### config.mk
export PLATFORM = ihp-sg13g2
export DESIGN_NAME = seq_signed_divider
export DESIGN_NICKNAME = d
export VERILOG_FILES = /design/src/rtl/seq_signed_divider.sv
export SDC_FILE = /design/constraint.sdc
export NUM_CORES = 1
export LEC_CHECK = 0
export BUFFER_PORTS_ARGS = -buffer_cell sg13g2_buf_2
export CAP_MARGIN = 5
export CORE_MARGIN = 35
export CORE_UTILIZATION = 50
export CTS_CLUSTER_DIAMETER = 80
export DETAILED_ROUTE_END_ITERATION = 16
export GPL_ROUTABILITY_DRIVEN = 0
export HOLD_SLACK_MARGIN = 0.06
export PLACE_DENSITY = 0.7
export RECOVER_POWER = 25
export SLEW_MARGIN = 40
export SYNTH_ARGS = -nofsm -noshare
export SYNTH_HDL_FRONTEND = slang
export SYNTH_SLANG_ARGS = --single-unit
### constraint.sdc
create_clock -name clock -period 5.8 [get_ports clock]
set_input_delay 0.87 -clock clock [delete_from_list [all_inputs] [get_ports clock]]
set_output_delay 0.87 -clock clock [all_outputs]
set_load 0.01 [all_outputs]
### src/rtl/seq_signed_divider.sv
// Multicycle signed divider (restoring shift-subtract, one quotient bit per clock).
// Produces quotient on div_lo and remainder on div_hi with truncate-toward-zero rounding.
module seq_signed_divider #(
    parameter int unsigned WIDTH = 32,
    parameter int unsigned CNT_W = 6
) (
    input  logic             clock,
    input  logic             reset,
    input  logic             divOp,
    input  logic [WIDTH-1:0] dividend,
    input  logic [WIDTH-1:0] divisor,
    output logic [WIDTH-1:0] div_hi,
    output logic [WIDTH-1:0] div_lo,
    output logic             divby0flag,
    output logic             busy,
    output logic             done
);

    typedef enum logic [1:0] {
        S_IDLE = 2'd0,
        S_RUN  = 2'd1,
        S_FIX  = 2'd2
    } state_t;

    state_t             state_q, state_d;
    logic [CNT_W-1:0]   cnt_q, cnt_d;
    logic [WIDTH-1:0]   rem_q, rem_d;
    logic [WIDTH-1:0]   quo_q, quo_d;
    logic [WIDTH-1:0]   abs_b_q, abs_b_d;
    logic               sign_a_q, sign_a_d;
    logic               sign_b_q, sign_b_d;
    logic [WIDTH-1:0]   div_hi_q, div_hi_d;
    logic [WIDTH-1:0]   div_lo_q, div_lo_d;
    logic               flag_q, flag_d;
    logic               busy_q, busy_d;
    logic               done_q, done_d;
    logic [WIDTH-1:0]   rem_sh;

    always_ff @(posedge clock) begin
        if (!reset) begin
            state_q  <= S_IDLE;
            cnt_q    <= '0;
            rem_q    <= '0;
            quo_q    <= '0;
            abs_b_q  <= '0;
            sign_a_q <= 1'b0;
            sign_b_q <= 1'b0;
            div_hi_q <= '0;
            div_lo_q <= '0;
            flag_q   <= 1'b0;
            busy_q   <= 1'b0;
            done_q   <= 1'b0;
        end else begin
            state_q  <= state_d;
            cnt_q    <= cnt_d;
            rem_q    <= rem_d;
            quo_q    <= quo_d;
            abs_b_q  <= abs_b_d;
            sign_a_q <= sign_a_d;
            sign_b_q <= sign_b_d;
            div_hi_q <= div_hi_d;
            div_lo_q <= div_lo_d;
            flag_q   <= flag_d;
            busy_q   <= busy_d;
            done_q   <= done_d;
        end
    end

    // Next-state and datapath; |divisor| <= 2**(WIDTH-1) so the shifted remainder never overflows
    always_comb begin
        state_d  = state_q;
        cnt_d    = cnt_q;
        rem_d    = rem_q;
        quo_d    = quo_q;
        abs_b_d  = abs_b_q;
        sign_a_d = sign_a_q;
        sign_b_d = sign_b_q;
        div_hi_d = div_hi_q;
        div_lo_d = div_lo_q;
        flag_d   = flag_q;
        done_d   = 1'b0;
        rem_sh   = {rem_q[WIDTH-2:0], quo_q[WIDTH-1]};

        case (state_q)
            S_IDLE: begin
                if (divOp) begin
                    if (divisor == '0) begin
                        flag_d = 1'b1;
                        done_d = 1'b1;
                    end else begin
                        sign_a_d = dividend[WIDTH-1];
                        sign_b_d = divisor[WIDTH-1];
                        quo_d    = dividend[WIDTH-1] ? WIDTH'(WIDTH'(0) - dividend) : dividend;
                        abs_b_d  = divisor[WIDTH-1] ? WIDTH'(WIDTH'(0) - divisor) : divisor;
                        rem_d    = '0;
                        cnt_d    = '0;
                        flag_d   = 1'b0;
                        state_d  = S_RUN;
                    end
                end
            end
            S_RUN: begin
                quo_d = {quo_q[WIDTH-2:0], 1'b0};
                rem_d = rem_sh;
                if (rem_sh >= abs_b_q) begin
                    rem_d    = WIDTH'(rem_sh - abs_b_q);
                    quo_d[0] = 1'b1;
                end
                cnt_d = CNT_W'(cnt_q + CNT_W'(1));
                if (cnt_q == CNT_W'(WIDTH - 1)) begin
                    state_d = S_FIX;
                end
            end
            S_FIX: begin
                div_lo_d = (sign_a_q ^ sign_b_q) ? WIDTH'(WIDTH'(0) - quo_q) : quo_q;
                div_hi_d = sign_a_q ? WIDTH'(WIDTH'(0) - rem_q) : rem_q;
                done_d   = 1'b1;
                state_d  = S_IDLE;
            end
            default: begin
                state_d = S_IDLE;
            end
        endcase

        busy_d = (state_d != S_IDLE);
    end

    assign div_hi     = div_hi_q;
    assign div_lo     = div_lo_q;
    assign divby0flag = flag_q;
    assign busy       = busy_q;
    assign done       = done_q;

endmodule
# Yosys cells after proc, flatten, opt, wreduce, memory -nomap -nowiden
# Index checks and enable logic that the tools add are counted.
[totals]
reg_bits = 173
inputBits = 67
out_inout_bits = 67
elab_cells = 55
[classes]
n_addsub = 6
n_lt_le_gt_ge = 1
eq_ne = 5
n_mux = 22
bitwise_logic = 2
reduce_logical = 7
[ops]
columns = ["operator", "count"]
rows = [
  ["$mux 32", 9],
  ["$pmux 32 s2", 2],
  ["$sub 1x32->32 const A", 4],
  ["$ge 32x32->1", 1],
  ["$logic_not 32->1", 1],
  ["$sub 32x32->32", 1],
  ["$mux 6", 2],
  ["$pmux 6 s2", 1],
  ["$add 6x1->6 const B", 1],
  ["$eq 6x5->1 const B", 1],
  ["$mux 2", 3],
  ["$reduce_and 3->1", 2],
  ["$ne 2x2->1 const B", 2],
  ["$pmux 2 s2", 1],
  ["$reduce_bool 2->1", 2],
  ["$mux 1", 3],
  ["$eq 2x1->1 const B", 1],
  ["$eq 2x2->1 const B", 1],
  ["$logic_not 2->1", 1],
  ["$pmux 1 s2", 1],
  ["$reduce_and 2->1", 1],
  ["$not 1->1", 1],
  ["$xor 1x1->1", 1],
]

# Longest topological paths before layout
# Gate-level depths: netlist (run 1).
[depth]
ltp_word = 5
mapped_depth = 16
ltp_nobuf = 12

# Worst setup path after synthesis (run 1)
# OpenSTA, ideal clock, no wires.
[synth_timing]
path_kind = "input to register"
from = "input port dividend[1]"
to = "register quo_q[28]"
setup_time_ps = 126
arrival_ps = 2760
required_ps = 5674
path_slack_ps = 2914
path_stages = 16
n_path_buf = 4
path_cell_list = "or4_1 buf_1 nor4_1 nand3b_1 buf_1 or4_1 or3_1 buf_2 or3_1 buf_2 nor3_1 a21oi_1 xnor2_1 o21ai_1 nand2b_1 a21oi_1"
[synth_between]
elab_chain_len = 5
[synth_rtl]
columns = ["item", "line", "source"]
rows = [
  ["start: declaration", "10", "input logic [WIDTH-1:0] dividend,"],
  ["$sub 1x32->32", "93", "quo_d = dividend[WIDTH-1] ? WIDTH'(WIDTH'(0) - dividend) : dividend;"],
  ["$mux 32", "93", ""],
  ["$mux 32", "87", "if (divisor == '0) begin"],
  ["$mux 32", "86", "if (divOp) begin"],
  ["$pmux 32 s2", "84", "case (state_q)"],
  ["end signal: assignment", "57", "quo_q <= quo_d;"],
  ["end: declaration", "28", "logic [WIDTH-1:0] quo_q, quo_d;"],
]
# No other way between the ends. The select of a mux whose other input is x is not followed.
# A chain may end at the register's enable or synchronous reset.

# Worst setup path in the final report (run 1)
[layout_timing]
from = "input port divisor[0]"
to = "register rem_q[4]"
[layout_between]
elab_chain_len = 3
[layout_rtl]
columns = ["item", "line", "source"]
rows = [
  ["start: declaration", "11", "input logic [WIDTH-1:0] divisor,"],
  ["$logic_not 32->1", "87", ""],
  ["$ne 2x2->1 (no line)", "-", ""],
  ["$reduce_and 3->1 (no line)", "-", ""],
  ["end signal: assignment", "56", "rem_q <= rem_d;"],
  ["end: declaration", "27", "logic [WIDTH-1:0] rem_q, rem_d;"],
]
# No other way between the ends.

==> results of run 1 <==
[final timing paths]
kind,startpoint,endpoint,slack [ps],depth (start not counted)
setup / recovery,divisor[0],rem_q[4],2480,16
hold / removal,cnt_q[3],cnt_q[3],280,2
hold reg to reg,cnt_q[3],cnt_q[3],280,2
setup reg to reg,rem_q[3],rem_q[4],2580,16
[report_power, final]
| part | internal (mW) | total [mW] | switching, mW |
|---|---|---|---|
| clock network | 0.825 | 1.23 | 0.402 |
| registers | 1.66 | 1.70 | 0.0391 |
| logic | 0.152 | 0.379 | 0.227 |
| total | 2.64 | 3.31 | 0.667 |
[worst min-delay path, stage by stage (launching register included)]
cell,delay [ps]
dfrbpq_1,180
nand2_1,40
o21ai_1,40
[routing by layer]
metal,track usage,routed length [µm],vias to the layer above
Metal1,-,-,6073
Metal2,0.178,24000,5096
Metal3,0.144,24200,213
Metal4,0,1070,0
Metal5,0,0,-
[cells in the final DEF, fill, tap and decap left out]
cell type and n:
a22oi_1 15, buf_2 76, buf_1 183, buf_8 33, a21oi_2 2, or2_1 31, nor2_1 202, and4_1 4
nor4_2 4, and3_1 3, nor4_1 20, mux2_1 1, or3_1 8, xor2_1 60, inv_1 63, nor2b_2 3
nand2_2 1, tiehi 173, dfrbpq_1 173, nand2b_1 53, and2_1 25, or4_2 1, o21ai_1 136, a21oi_1 161
nand3b_1 7, nor3_2 2, or4_1 11, a221oi_1 15, nor2b_1 43, buf_16 16, nand3_1 22, nand2_1 207
nand4_1 9, xnor2_1 119, a21o_1 10, nor2_2 1, nor3_1 96
[area by class of cell]
cell class | instances | area, µm² | area share
tie | 173 | 1260 | 0.0486
clock buffer | 49 | 1500 | 0.0583
timing repair buffer | 259 | 2020 | 0.0781
inverter | 50 | 272 | 0.0105
multi-input combinational | 1272 | 12200 | 0.473
sequential | 173 | 8480 | 0.328
clock inverter | 13 | 70.8 | 0.00274
[kinds of logic after synthesis]
group | share of synthesized area
buf+inv | 0.0686
other cells | 0.000326
compound gates | 0.145
flops | 0.381
mux | 0.000816
simple gates | 0.287
xor+xnor | 0.117
[stage by stage]
| stage | hold WS [ps] | instances |
|---|---|---|
| global placement | 277 | 1927 |
| finish | 282 | 1989 |
| CTS | 287 | 1989 |
| floorplan | 262 | 1809 |
| global route | 308 | 1989 |
| detailed placement | 279 | 1927 |
[registers in the layout, summed over array words and instances, names as in the netlist]
signal	cells
abs_b_q	32
div_hi	32
div_lo	32
quo_q	32
rem_q	32
cnt_q	6
state_q	2
busy	1
divby0flag	1
done	1
sign_a_q	1
sign_b_q	1
==> results.cfg, run 1 <==
[clock_tree]
ctsHoldBuffers = 0
cts.clk_slew.worst_paths_ps = 30
post-cts-setup-buffer-count = 0
cts_buffers = 49
clockBufferDepth = 3
htree_levels = 5
clkLatencyLatePin_ps = 380
clock_sinks = 173
ctsResizeCount = 0
cts_tree = done
root_buffer = buf_8

[placed_design]
placed_area_mm2 = 0.0243
port_buffers = 133
dp_hpwl_um = 40600
place_ws_ps = 2130

[floorplanning]
taps = 0
die_h_um = 281
die_area_mm2 = 0.0789
die_x_um = 281
rows = 55
start_util = 0.507
io_pins = 134
design.core.area_mm2 = 0.0438

[worst_setup_path]
cpLargestDelayFamily = simple AND/OR/NAND/NOR gates
timing.critical_path.mode_cell = buf_1
critPathMaxStageDelay_ps = 270
start_kind = primary input
worstPathMaxFanout = 8
cp_cell_sequence = buf_2, or4_1, or4_1, nor4_2, nand4_1, nand3b_1, nor3_2, nor2b_2, nand2_2, a21oi_2, and2_1, buf_1, buf_1, buf_1, nand2_1, o21ai_1
path_buf_inv = 4
crit_type = primary input to register
crit_arrival_ps = 3560
end_kind = register
required_ps = 6050
critPathSlowestCell = nand4_1

[cells_and_area]
syn_to_final_growth_pct = 16.1
final_area_mm2 = 0.0258
antenna_cells = 0
fin_util = 0.589
finalNetCount = 2045
drive_gt1_frac = 0.0699
fill_cells = 2504

[yosys]
synth_area_mm2 = 0.0222
synth_most_common_cell = nand2_1
ys_types = 37
avgSynthCellArea_um2 = 13.6
synth_warnings = 1
ys_seq_area_frac = 0.381
synth.area.top_cells = dfrbpq_1 (38%), xnor2_1 (7.8%), nand2_1 (6.8%)
ys_seq_elements = 173
yosys.area.top_type_share = 0.381
yosys.area.top_type = dfrbpq_1
syn-instance-count = 1637
ys_top_cells_by_count = nand2_1 (207), nor2_1 (202), dfrbpq_1 (173)
synth_ff_type = dfrbpq_1

[sta]
slew_violations = 0
clock_skew_ps = 12.6
finalCritPeriodShare = 0.572
setup_slack_ps = 2480
tightest_slew_ps = 356
fanout_violations = 1
fmax_mhz = 301
hold_viol = 0
finalSetupViolations = 0
post-route-min-period_ps = 3320
rsz0062_at_grt = no
slew_headroom = 0.858
tns_ps = 0

[drt]
drc = 0
viasPerCell = 5.72
wl_per_cell_um = 24.8
drtIter0Drc = 577
vias = 11400
wl_um = 49200
drtAntennaViolNets = 0
dr.pass1.iters = 7

[grt]
grt_pass1_vias = 11600
gr-total-overflow = 0
grt_max_degree = 17
grt_pass1_wl_um = 75800
grt_use_total = 0.0799
antenna_found_initial = 0

[run_status]
status = finished with violations
violations = max-fanout violations

[pwr]
irDropWorstVdd_uv = 2410
total_leakage_power_nw = 1230
power_mw = 3.31
p_per_area_mw_per_mm2 = 128

[min_path]
hold_path_class = register to register

[job]
cap_violations = 0
No activity file was read; power rests on OpenSTA's default activity.
==> run 2: changes to the inputs <==
--- a/config.mk
+++ b/config.mk
@@ -13,7 +13,7 @@
 export DETAILED_ROUTE_END_ITERATION = 16
 export GPL_ROUTABILITY_DRIVEN = 0
 export HOLD_SLACK_MARGIN = 0.06
-export PLACE_DENSITY = 0.7
+export PLACE_DENSITY = 0.73
 export RECOVER_POWER = 25
 export SLEW_MARGIN = 40
 export SYNTH_ARGS = -nofsm -noshare
==> constraint.sdc (replaced) <==
create_clock -name clock -period 2.98 [get_ports clock]
set_input_delay 0.447 -clock clock [delete_from_list [all_inputs] [get_ports clock]]
set_output_delay 0.447 -clock clock [all_outputs]
set_load 0.01 [all_outputs]
==> run 2 against run 1 <==
Effect of this change:
- the flow still finishes with violations (max-fanout violations)
- critical path depth is the same
- setup slack lost 2300 ps
- sequential share of layout area fell by 0.26 points
- via count grew 1.3%
- power grew 95%
- non-clock buffer count up 23
- cell count rose by 1.2%
- final area is 0.79% higher
- global-route usage barely moved
- wire length about the same
- largest power group unchanged
- highest routed layer is now Metal5
==> results.cfg, run 2 (synthesis results as in run 1) <==
[clock_tree]
cts.clk_slew.worst_paths_ps = 30
cts_buffers = 49
ctsResizeCount = 0
clockBufferDepth = 3
cts_tree = done
clock_sinks = 173
htree_levels = 5
clkLatencyLatePin_ps = 380
root_buffer = buf_8

[grt]
grt_max_degree = 17
gr-total-overflow = 0
grt_use_total = 0.0800
grt_pass1_wl_um = 76000
antenna_found_initial = 0
grt_pass1_vias = 11700

[cells_and_area]
layout_common_cells = nand2_1 (207), nor2_1 (202), buf_1 (201)
finalNetCount = 2068
final_cells = 2012
layout_commonest_cell = nand2_1
final_area_mm2 = 0.0260
drive_gt1_frac = 0.0716
syn_to_final_growth_pct = 17.1
antenna_cells = 0

[sta]
finalSetupViolations = 0
fanout_violations = 1
rsz0062_at_grt = no
holdWs_ps = 287
finalCritPeriodShare = 0.923
post-route-min-period_ps = 2750
fmax_mhz = 363
tightest_slew_ps = 405
hold_viol = 0
slew_violations = 0
tns_ps = 0
slew_headroom = 0.839
clock_skew_ps = 10.1

[worst_setup_path]
crit_type = register to register
crit_cells = 16
critPathMaxStageDelay_ps = 280
cp_cell_sequence = nor2b_2, a221oi_1, and4_1, nor3_1, or4_2, a21oi_2, a221oi_1, buf_2, a221oi_1, nor3_1, buf_1, buf_1, buf_1, nor3_1, xnor2_1, o21ai_1
worstPathMaxFanout = 8
required_ps = 3240
path_buf_inv = 4
reg2reg_depth = 16
end_kind = register
crit_arrival_ps = 3010
start_kind = register
critPathSlowestCell = dfrbpq_1
cpLargestDelayFamily = simple AND/OR/NAND/NOR gates

[floorplanning]
taps = 0
die_area_mm2 = 0.0789
start_util = 0.507
die_h_um = 281
io_pins = 134
rows = 55
design.core.area_mm2 = 0.0438
die_x_um = 281

[drt]
drtAntennaViolNets = 0
drc = 0
viasPerCell = 5.73
drtIter0Drc = 587
wl_um = 49200
wl_per_cell_um = 24.5
vias = 11500
dr.pass1.iters = 6

[placed_design]
port_buffers = 133
dp_hpwl_um = 40900
dpl.cell_count = 1949
placed_area_mm2 = 0.0245

[min_path]
holdPathStages = 2
hold_path_class = register to register

[pwr]
power_mw = 6.45
p_per_area_mw_per_mm2 = 248
total_leakage_power_nw = 1230
irDropWorstVdd_uv = 11500

[run_status]
violations = max-fanout violations
status = finished with violations

[job]
cap_violations = 0
## run 2: worst paths after layout
check,from,to,slack (ps)
hold / removal,cnt_q[3],cnt_q[3],290
setup reg to reg,rem_q[0],rem_q[12],230
setup / recovery,rem_q[0],rem_q[12],230
hold reg to reg,cnt_q[3],cnt_q[3],290
## run 2: metrics by stage
stage          worst slack [ps]  utilization
2_1_floorplan               517            -
3_3_place_gp                139        0.560
3_5_place_dp                105        0.560
4_1_cts                     265        0.596
5_1_grt                    5.14        0.594
6_report                    228        0.594
## run 2: worst min-delay path, cell delays in order, from the launching register on
cell      delay (ps)
dfrbpq_1         180
nand2_1           40
o21ai_1           40
## run 2: layer usage
metal   global-route usage  routed length (µm)
Metal4            0.000904                1310
Metal2               0.176               23500
Metal3               0.145               24500
Metal5                   0                  20
## run 2: timing repair
item                                    CTS  global route
endpoints found under the setup margin    0             9
hold buffers                              0             0
setup buffers                             0             1
## run 2: power breakdown
group          total [mW]  switching [mW]  internal, mW
Combinational       0.747           0.444         0.303
Clock                2.39           0.780          1.61
Sequential           3.31          0.0757          3.24
## run 2: final cells by class
type / count / area [µm²]
Multi-Input combinational cell: 1272 / 12200
Tie cell: 173 / 1260
Sequential cell: 173 / 8480
Clock inverter: 13 / 70.8
Fill cell: 2464 / 17800
Inverter: 50 / 272
Timing Repair Buffer: 282 / 2220
Clock buffer: 49 / 1500
